**config.mk**
```make
export PLATFORM = ihp-sg13g2
export DESIGN_NAME = dig_updown_counter_flat
export DESIGN_NICKNAME = d
export VERILOG_FILES = /design/src/rtl/dig_updown_counter_if.sv /design/src/rtl/dig_updown_counter.sv /design/src/flat_wrapper.sv
export SDC_FILE = /design/constraint.sdc
export NUM_CORES = 1
export LEC_CHECK = 0
export BUFFER_PORTS_ARGS = -buffer_cell sg13g2_buf_2
export CAP_MARGIN = 10
export CELL_PAD_IN_SITES_DETAIL_PLACEMENT = 0
export CELL_PAD_IN_SITES_GLOBAL_PLACEMENT = 1
export CORE_AREA = 20 20 83 86
export CTS_CLUSTER_SIZE = 8
export DETAILED_ROUTE_END_ITERATION = 10
export DIE_AREA = 0 0 103 106
export GPL_TIMING_DRIVEN = 0
export PLACE_DENSITY_LB_ADDON = 0.2
export SLEW_MARGIN = 20
export SYNTH_ARGS = -nofsm -noshare
export SYNTH_HDL_FRONTEND = slang
export SYNTH_SLANG_ARGS = --single-unit
```
**constraint.sdc**
```tcl
create_clock -name CLK -period 1.3 [get_ports CLK]
set_clock_uncertainty 0.15 [all_clocks]
set_input_delay 0 -clock CLK [delete_from_list [all_inputs] [get_ports CLK]]
set_output_delay 0 -clock CLK [all_outputs]
set_load 0.02 [all_outputs]
```
**src/rtl/dig_updown_counter_if.sv**
```systemverilog
// Command/status bundle for the saturating up/down counter stage.
// The upstream control stage drives the commands. The counter stage returns its count and status.
interface dig_updown_counter_if #(
    parameter int WIDTH = 5
);
    logic             EN;
    logic [WIDTH-1:0] IN_VALUE;
    logic             LOAD;
    logic             UP;
    logic             DOWN;
    logic [WIDTH-1:0] COUNTER;
    logic             HIGH;
    logic             LOW;
    logic             BLOCKED;
    logic [1:0]       STATE;

    modport master (
        output EN, IN_VALUE, LOAD, UP, DOWN,
        input  COUNTER, HIGH, LOW, BLOCKED, STATE
    );

    modport slave (
        input  EN, IN_VALUE, LOAD, UP, DOWN,
        output COUNTER, HIGH, LOW, BLOCKED, STATE
    );
endinterface

```
**src/rtl/dig_updown_counter.sv**
```systemverilog
// Saturating up/down counter with a load command and boundary status.
// A two-bit direction state records the last action taken: idle/load, up, down or refused.
// In edge mode UP/DOWN count once per rising edge of the request. LOAD stays level-sensitive.
module dig_updown_counter #(
    parameter int WIDTH     = 5,
    parameter bit EDGE_MODE = 1'b0
) (
    input logic               CLK,
    input logic               RST,
    dig_updown_counter_if.slave bus
);

    localparam logic [WIDTH-1:0] MAX_VAL = '1;

    typedef enum logic [1:0] {
        ST_IDLE = 2'b00,
        ST_UP   = 2'b01,
        ST_DOWN = 2'b10,
        ST_SAT  = 2'b11
    } state_t;

    state_t           state, state_next;
    logic [WIDTH-1:0] count, count_next;
    logic             blocked, blocked_next;
    logic             up_prev, down_prev;
    logic             up_act, down_act;

    // Qualify the requests. In edge mode a request acts only in the cycle it rises.
    always_comb begin
        up_act   = bus.UP;
        down_act = bus.DOWN;
        if (EDGE_MODE) begin
            up_act   = bus.UP & ~up_prev;
            down_act = bus.DOWN & ~down_prev;
        end
    end

    // Next count/state/blocked. The limit checks come first, so +1/-1 never wrap.
    always_comb begin
        count_next   = count;
        state_next   = state;
        blocked_next = 1'b0;
        if (bus.EN) begin
            if (bus.LOAD) begin
                count_next = bus.IN_VALUE;
                state_next = ST_IDLE;
            end else if (down_act) begin
                if (count == '0) begin
                    state_next   = ST_SAT;
                    blocked_next = 1'b1;
                end else begin
                    count_next = count - 1'b1;
                    state_next = ST_DOWN;
                end
            end else if (up_act) begin
                if (count == MAX_VAL) begin
                    state_next   = ST_SAT;
                    blocked_next = 1'b1;
                end else begin
                    count_next = count + 1'b1;
                    state_next = ST_UP;
                end
            end else begin
                state_next = ST_IDLE;
            end
        end
    end

    // State, count, refusal pulse and edge history. EN=0 freezes the edge history.
    always_ff @(posedge CLK or negedge RST) begin
        if (!RST) begin
            count     <= '0;
            state     <= ST_IDLE;
            blocked   <= 1'b0;
            up_prev   <= 1'b0;
            down_prev <= 1'b0;
        end else begin
            count   <= count_next;
            state   <= state_next;
            blocked <= blocked_next;
            if (bus.EN) begin
                up_prev   <= bus.UP;
                down_prev <= bus.DOWN;
            end
        end
    end

    assign bus.COUNTER = count;
    assign bus.HIGH    = (count == MAX_VAL);
    assign bus.LOW     = (count == '0);
    assign bus.BLOCKED = blocked;
    assign bus.STATE   = state;

endmodule

```
**src/flat_wrapper.sv**
```systemverilog
// flat-port wrapper written by rule: the top's interface ports become plain ports
module dig_updown_counter_flat 
#(
    parameter int WIDTH     = 5,
    parameter bit EDGE_MODE = 1'b0
)
  (CLK, RST, bus_EN, bus_IN_VALUE, bus_LOAD, bus_UP, bus_DOWN, bus_COUNTER, bus_HIGH, bus_LOW, bus_BLOCKED, bus_STATE);
  dig_updown_counter_if #(.WIDTH(WIDTH)) bus_i ();
  input logic CLK;
  input logic RST;
  input wire logic [$bits(bus_i.EN)-1:0] bus_EN;
  input wire logic [$bits(bus_i.IN_VALUE)-1:0] bus_IN_VALUE;
  input wire logic [$bits(bus_i.LOAD)-1:0] bus_LOAD;
  input wire logic [$bits(bus_i.UP)-1:0] bus_UP;
  input wire logic [$bits(bus_i.DOWN)-1:0] bus_DOWN;
  output wire logic [$bits(bus_i.COUNTER)-1:0] bus_COUNTER;
  output wire logic [$bits(bus_i.HIGH)-1:0] bus_HIGH;
  output wire logic [$bits(bus_i.LOW)-1:0] bus_LOW;
  output wire logic [$bits(bus_i.BLOCKED)-1:0] bus_BLOCKED;
  output wire logic [$bits(bus_i.STATE)-1:0] bus_STATE;
  assign bus_i.EN = bus_EN;
  assign bus_i.IN_VALUE = bus_IN_VALUE;
  assign bus_i.LOAD = bus_LOAD;
  assign bus_i.UP = bus_UP;
  assign bus_i.DOWN = bus_DOWN;
  assign bus_COUNTER = bus_i.COUNTER;
  assign bus_HIGH = bus_i.HIGH;
  assign bus_LOW = bus_i.LOW;
  assign bus_BLOCKED = bus_i.BLOCKED;
  assign bus_STATE = bus_i.STATE;
  dig_updown_counter #(.WIDTH(WIDTH), .EDGE_MODE(EDGE_MODE)) u_core (.CLK(CLK), .RST(RST), .bus(bus_i));
endmodule
```
**Yosys cells after proc, flatten, opt, wreduce, memory -nomap -nowiden**

Cells that the tools add are included.

- Flip-flop bits (word level): 8
- Bits of input ports: 11
- Output and inout port bits: 10
- Word-level logic and storage cells: 27

- Reduce and logical (&&, ||, !) cells: 3
- Eq/ne operators: 3
- Muxes and demuxes: 16
- $add $sub $neg: 2

Operators with widths:

| operator | count |
|---|---|
| 5-bit 2-to-1 mux | 5 |
| 2-bit 2-to-1 mux | 4 |
| 1-bit 2-to-1 mux | 7 |
| 3-bit != test (second input constant) | 2 |
| 5-bit by 1-bit adder with 5-bit output (second input constant) | 1 |
| 5-bit equality test (second input constant) | 1 |
| 5-bit zero test | 1 |
| 5-bit by 1-bit subtractor with 5-bit output (second input constant) | 1 |
| 4-bit AND reduction | 1 |
| 3-bit nonzero test | 1 |

**Logic depth before layout (Yosys ltp)**

Gate-level depths: netlist (run 1).

- Word-level depth: 6
- Mapped depth: 7
- Gate-level depth less buffers: 6

**Worst setup path before layout (run 1)**

Ideal clock, no wire load.

- Kind: register to register
- Start: register u_core.count[0], in the netlist u_core.bus.COUNTER[0]
- End: register u_core.count[4], in the netlist u_core.bus.COUNTER[4]
- Cell stages (with the launch flop): 7
- Arrival time: 953 ps
- Slack: 76 ps
- Required time: 1,029 ps
- Period minus slack after synthesis: 1,224 ps
- Path buffers: 1
- Library setup time: 121 ps
- Path through: dfrbpq_1 -> buf_8 -> nand4_1 -> o21ai_1 -> a22oi_1 -> or3_1 -> nand3_1

- Word-level cells in the longest chain between the ends: 5
- Elaborated cells on any way between the ends: 12
- Classes of those cells: 2 x add/sub; 3 x eq/ne; 5 x mux; 2 x reduce/logical

RTL lines:

| item | line | text |
|---|---|---|
| start, declared | dig_updown_counter.sv:23 | `logic [WIDTH-1:0] count, count_next;` |
| start signal, assigned | dig_updown_counter.sv:78 | `count <= count_next;` |
| 5-bit by 1-bit adder with 5-bit output | dig_updown_counter.sv:60 | `count_next = count + 1'b1;` |
| 5-bit 2-to-1 mux | dig_updown_counter.sv:56 | `if (count == MAX_VAL) begin` |
| 5-bit 2-to-1 mux | dig_updown_counter.sv:55 | `end else if (up_act) begin` |
| 5-bit 2-to-1 mux | dig_updown_counter.sv:47 | `end else if (down_act) begin` |
| 5-bit 2-to-1 mux | dig_updown_counter.sv:44 | `if (bus.LOAD) begin` |

Parallel ways exist; a longest one is shown, timed or not. The select of a mux whose other input is x is not followed.
A chain may end at the register's enable or synchronous reset.

**Worst setup path after layout (run 1)**

Ends and elaborated chain as after synthesis.

==> summary.md, run 1 <==
| Metric | Value |
|---|---|
| Outcome | finished, final reports clean |
| Wire per inst | roughly 23 um |
| CTS sink count | 8 |
| Post-DRT Antenna Nets | 0 |
| Worst path required time | approximately 1.2 ns |
| Final setup vio count | 0 |
| Final setup margin | roughly 0.016 ns |
| Ys flop type | dfrbpq_1 |
| CTS H-tree depth | 1 |
| Vias | approximately 700 |
| HP Class | input pin to register |
| Clock slew at the register clock pins of the worst setup and hold paths | about 0.050 ns |
| Tmin final | between 1 and 1.5 ns |
| Max-fanout violation count | 0 |
| TritonCTS clock tree | built |
| GP Congestion | 0.509 |
| Final Cell Area | about 1600 sq um |
| Seq/Total Area, Yosys | a little under two fifths |
| CP Class | register to register |
| Total core area | around 3800 sq um |
| Synth Warn # | 1 |
| Avg Cell Area, Syn | roughly 14 sq um |
| CP Launch Type | register |
| Area after DPL | between 1000 and 1500 sq um |
| Final hold vios | 0 |
| Fill cell count | around 250 |
| Lkg Pwr | about 0.15 uW |
| Fin nets | 132 |
| Final WL | 2790 um |
| Netlist cell types | 20 |
| DIE WIDTH | 103 um |
| I/O pin total | 21 |
| Layout Area Growth over Synthesis | 52.5% |
| Syn Inst Count | 74 |
| Largest net degree at the start of global routing | 9 |
| Post-layout power | approximately 840 uW |
| Actual slew at the worst max-slew pin | 0.210 ns |
| Critical path peak fanout | 6 |
| DR pass1 iterations | 4 |
| All-Layer GR Usage | roughly 3.6% |
| CTS Root Cell | buf_2 |
| PwrDens | 530 nW/um^2 |
| Fin. max-slew vios | 0 |
| CP arrival | approximately 1.2 ns |
| Antenna violations before repair | 0 |
| Clock Path Buffers | 2 |
| First DRT Iteration DRCs | 34 |
| Maximum clock rate | between 0.7 and 0.8 GHz |
| Clock Latency Late Sink | approximately 0.15 ns |
| Number of global-route vias before repair | approximately 700 |
| Post-Syn Area | between 1000 and 1500 sq um |
| TAP cells | 0 |
| Slew Limit Headroom | between 90% and 100% |
| PortBufs | 20 |
| Crit end category | register |
| Gr ovfl total | 0 |
| Site Rows | 16 |
| Period utilization | between 90% and 100% |
| Ratio of cells with drive above 1 in the final layout | 31.1% |
| Top cell type's share of synthesized area | about 38% |
| First-pass GRT wire length | about 4200 um |
| RSZ-0062 raised after global routing | yes |
| Seq cells post-synth | 8 |
| Die area | approximately 11,000 sq um |
| ANT cells | 0 |
| Chip height | between 100 and 150 um |
| Post-DP HPWL | around 2100 um |
| Pre-CTS WS | -0.0998 ns |
| CTS buffer count | 3 |
| Post-synth top area cell | dfrbpq_1 |
| Vias/cell | around 5.9 |
| Post-Syn Nets | 85 |
| Peak supply drop | around 3900 uV |
| DR DRC count | 0 |
| Max-cap violation count | 0 |
| Cells taking the most area after synthesis | dfrbpq_1 (38%), a22oi_1 (7.3%), nand3_1 (7.0%) |
| Initial Utilization | 27.4% |
[power breakdown]
group,internal [uW],switching [uW],total (uW)
combinational,174,155,329
clock,45.6,51.8,97.6
sequential,383,26.3,410
[what timing repair did]
| item | CTS | global route |
|---|---|---|
| setup buffers | 3 | 6 |
| endpoints found under the setup margin | 6 | 9 |
| resized for setup | 2 | 15 |
| pin swaps | 5 | 7 |
| hold buffers | 9 | 0 |
| hold endpoints to repair | 16 | 0 |
[metrics by stage]
step | instances | setup TNS [ns] | hold slack [ns] | util [%]
final | 119 | 0 | 0.0557 | 41.8
after CTS | 113 | 0 | 0.0488 | 38.3
after floorplan | 74 | 0 | -0.0530 | -
after global routing | 119 | -0.0595 | 0.0759 | 41.8
after detailed placement | 98 | -0.195 | 0.0539 | 33.0
after global placement | 94 | 0 | 0.0483 | 32.2
[placed cells by master (no fill, tap or decap)]
cell type	n
buf_2	23
buf_1	10
dlygate4sd3_1	9
nand2_1	8
nand3_1	8
o21ai_1	7
a22oi_1	7
dfrbpq_1	6
inv_1	4
buf_8	3
nand4_1	3
nor2_1	3
nand3b_1	3
nand2b_1	2
nor2b_1	2
a21oi_1	2
a21oi_2	2
nor3_1	2
or3_1	2
dfrbpq_2	2
or2_1	1
nor3_2	1
inv_2	1
nor2_2	1
nand2_2	1
mux2_1	1
or3_2	1
and4_1	1
and2_1	1
buf_16	1
buf_4	1
[logic make-up (layout without fill, tap and decap cells)]
kind of cell	Yosys count	count (layout)	synth area share [%]
AO/OA/AOI/OAI	18	18	17.0
buffers and inverters	7	52	7.19
flip-flops	8	8	37.9
multiplexers	1	1	1.75
AND/OR/NAND/NOR	40	40	36.1
[path summary, 6_finish.rpt]
check | startpoint | slack, ns | endpoint | depth (start not counted)
min in group asynchronous | RST | 0.32 | u_core.bus.STATE[1] | 2
worst max register to register | u_core.bus.COUNTER[0] | 0.02 | u_core.bus.COUNTER[4] | 7
worst min register to register | u_core.bus.STATE[1] | 0.15 | u_core.bus.STATE[1] | 2
worst min-delay path | bus_DOWN | 0.06 | u_core.bus.BLOCKED | 4
worst max-delay path | u_core.bus.COUNTER[0] | 0.02 | u_core.bus.COUNTER[4] | 7
max in group asynchronous | RST | 0.66 | u_core.bus.COUNTER[0] | 2
[routing by layer]
layer / vias up / GRT usage, % / wire length (um) / part of all wire, %
Metal1: 366 / - / - / -
Metal2: 327 / 8.00 / 1400 / 50
Metal3: 12 / 6.42 / 1370 / 49
Metal4: 0 / 0 / 30 / 1.1
Metal5: - / 0 / 0 / 0
[worst max-delay path, cell delays in order, from the launching register on]
cell      delay [ns]
dfrbpq_2        0.21
buf_8           0.08
buf_16          0.06
nand4_1         0.16
o21ai_1         0.17
a22oi_1         0.13
or3_1           0.17
nand3_1         0.04
[cell usage after synthesis (2+ instances only)]
master    n
nand2_1   9
dfrbpq_1  8
nand3_1   8
a22oi_1   7
o21ai_1   7
inv_1     5
a21oi_1   4
nor2_1    4
nand3b_1  3
nand4_1   3
nor3_1    3
buf_8     2
nand2b_1  2
nor2b_1   2
or3_1     2
[layout make-up]
type                       instances  area (sq um)  share of cell area [%]
buffer                             2          47.2                    2.99
clock buffer                       3          27.2                    1.73
inverter                           5          29.0                    1.84
multi-input combinational         59           593                    37.6
sequential                         8           396                    25.1
timing repair buffer              42           484                    30.7
[sequential cells by signal, indices dropped and copies added, names as in the netlist]
register and flops:
u_core.bus.BLOCKED 1, u_core.bus.STATE 2, u_core.bus.COUNTER 5
Note: power is estimated with default switching activity, not from simulation.
==> run 2, diff against run 1 <==
--- a/config.mk
+++ b/config.mk
@@ -9,10 +9,10 @@
 export CAP_MARGIN = 10
 export CELL_PAD_IN_SITES_DETAIL_PLACEMENT = 0
 export CELL_PAD_IN_SITES_GLOBAL_PLACEMENT = 1
-export CORE_AREA = 20 20 83 86
+export CORE_AREA = 25 25 88 91
 export CTS_CLUSTER_SIZE = 8
 export DETAILED_ROUTE_END_ITERATION = 10
-export DIE_AREA = 0 0 103 106
+export DIE_AREA = 0 0 113 116
 export GPL_TIMING_DRIVEN = 0
 export PLACE_DENSITY_LB_ADDON = 0.2
 export SLEW_MARGIN = 20
==> run 2 against run 1 <==
Net effect: first-iteration DRC count increased by 120%; routed wire length up 4.6%; non-clock buffer count decreased by 1; clock power up 7%; via count down 1.3%; die area rose by 20%; register-to-register slack better by 0.03 ns; combinational power fell by 2%; maximum frequency grew 2.2%; flip-flop and latch count did not move; largest power group unchanged.
==> summary.md, run 2 (synthesized netlist as in run 1, its figures left out) <==
| Metric | Value |
|---|---|
| Critical path peak fanout | 8 (+2) |
| Post-DP HPWL | 2170 um (+4.5%) |
| Number of global-route vias before repair | 747 (+4.6%) |
| Max-cap violation count | 0 (unchanged) |
| DR DRC count | 0 (unchanged) |
| Fin nets | 131 (-0.76%) |
| Lkg Pwr | 0.161 uW (+9.3%) |
| Worst Setup SP | u_core.bus.COUNTER[1] |
| CTS buffer count | 3 (unchanged) |
| HP Class | input pin to register |
| Crit end category | register |
| CTS H-tree depth | 1 (unchanged) |
| Outcome | finished, final reports clean |
| CTS Root Cell | buf_2 |
| Site Rows | 17 (+1) |
| CP arrival | 1.14 ns (-0.03 ns) |
| HP Start | bus_DOWN |
| Final WL | 2920 um (+4.6%) |
| Slew Limit Headroom | 89.7% (-1.9 points) |
| Gr ovfl total | 0 (unchanged) |
| Peak supply drop | 3810 uV (-1.2%) |
| Fin. max-slew vios | 0 (unchanged) |
| Critical R2R Capture | u_core.bus.COUNTER[4] |
| Vias/cell | 5.90 (-0.44%) |
| CP Launch Type | register |
| Most common cell after layout, fill and taps aside | buf_2 |
| Max reg flops | 5 (unchanged) |
| Worst path required time | 1.19 ns (about the same) |
| Register area | 396 sq um (unchanged) |
| Max-fanout violation count | 0 (unchanged) |
| Wl on Metal2 | 1600 um (+14%) |
| Clock slew at the register clock pins of the worst setup and hold paths | 0.06 ns (about the same) |
| Setup TNS | 0 ns (unchanged) |
| Most frequent cells in the layout | buf_2 (25), dlygate4sd3_1 (9), nand2_1 (8), nand3_1 (8), buf_1 (8) |
| Period utilization | 96.7% (-2.1 points) |
| Clock Latency Late Sink | 0.16 ns (about the same) |
| DIE WIDTH | 113 um (+9.7%) |
| Largest net degree at the start of global routing | 9 (unchanged) |
| GP Congestion | 0.484 (-4.9%) |
| Final setup vio count | 0 (unchanged) |
| Tmin final | 1.26 ns (-0.0272 ns) |
| ANT cells | 0 (unchanged) |
| Vias | 696 (-1.3%) |
| I/O pin total | 21 (unchanged) |
| Area of the multi-input gates | 579 sq um (-2.4%) |
| Layout Area Growth over Synthesis | 49.8% |
| Reg2reg path depth | 7 (unchanged) |
| Worst Hold Path EP | u_core.bus.STATE[1] |
| PortBufs | 20 (unchanged) |
| Chip height | 116 um (+9.4%) |
| Actual slew at the worst max-slew pin | 0.259 ns (+0.0487 ns) |
| RSZ-0062 raised after global routing | yes |
| Ratio of cells with drive above 1 in the final layout | 28.8% (-2.3 points) |
| Max layer used | Metal4 |
| All-Layer GR Usage | 3.21% (-0.35 points) |
| Reg2reg setup slack | 0.04 ns (+0.03 ns) |
| WHS Path Cells | 4 (unchanged) |
| TAP cells | 0 (unchanged) |
| CTS sink count | 8 (unchanged) |
| Hold_ws | 0.0523 ns (-0.00346 ns) |
| Die area | 13,100 sq um (+20%) |
| Metal3 Routed Length | 1280 um (-6.4%) |
| Util after Layout | 38.6% (-3.1 points) |
| Post-DRT Antenna Nets | 0 (unchanged) |
| CP Class | register to register |
| Final hold vios | 0 (unchanged) |
| Total core area | 4010 sq um (+6.2%) |
| First-pass GRT wire length | 4670 um (+10%) |
| DR pass1 iterations | 4 (unchanged) |
| Post-layout power | 833 uW (-0.41%) |
| TritonCTS clock tree | built |
| Antenna violations before repair | 0 (unchanged) |
| WL Metal4 | 47 um (+57%) |
| Maximum clock rate | 0.796 GHz (+2.2%) |
| Fill cell count | 278 (+12%) |
| Initial Utilization | 25.8% (-1.6 points) |
| First DRT Iteration DRCs | 75 (+120%) |
| Reg2reg start | u_core.bus.COUNTER[1] |
| Wire per inst | 24.8 um (+5.5%) |
| Clock Path Buffers | 2 (unchanged) |
| PwrDens | 538 nW/um^2 (+1.3%) |
-- run 2: what timing repair did --
item | CTS | global route
resized for setup | 4 | 9
setup endpoints to repair | 6 | 8
setup buffers | 3 | 5
hold buffers | 9 | 0
pin swaps | 4 | 5
endpoints found under the hold margin | 16 | 0
cloned | 0 | 0
-- run 2: through the flow --
step	area (sq um)	setup WS, ns	instances
after detailed placement	1240	-0.132	98
after floorplan	1030	0.0762	74
after CTS	1450	0.00182	113
after global routing	1550	-0.0137	118
after global placement	1220	0.0215	94
final	1550	0.0432	118
-- run 2: worst max-delay path, cell delays in order (launching register included) --
cell      delay (ns)
dfrbpq_2        0.20
buf_8           0.07
buf_8           0.07
nand4_1         0.16
o21ai_1         0.17
a22oi_1         0.12
or3_1           0.15
nand3_1         0.03
-- run 2: cell type report --
type / instances / area share [%]
Timing Repair Buffer: 41 / 30.6
Buffer: 2 / 3.04
Sequential cell: 8 / 25.5
Multi-Input combinational cell: 59 / 37.4
Clock buffer: 3 / 1.76
Inverter: 5 / 1.76
-- run 2: how the worst max path moves through the flow --
stage,end,slack [ns],cells past startpoint
after detailed placement,u_core.bus.COUNTER[4],-0.13,7
after global routing,u_core.bus.COUNTER[0],-0.01,7
after CTS,u_core.bus.COUNTER[4],0.002,7
after global placement,u_core.bus.COUNTER[4],0.02,6
after floorplan,u_core.bus.COUNTER[4],0.08,6
final,u_core.bus.COUNTER[4],0.04,7
-- run 2: report_power, final --
group,switching [uW],internal (uW)
Sequential,24.5,383
Clock,58.2,45.8
Combinational,151,170
-- run 2: per-layer routing --
layer,up-vias,track usage (%)
Metal2,318,8.05
Metal1,364,-
Metal5,-,0
Metal4,0,0
Metal3,14,5.07
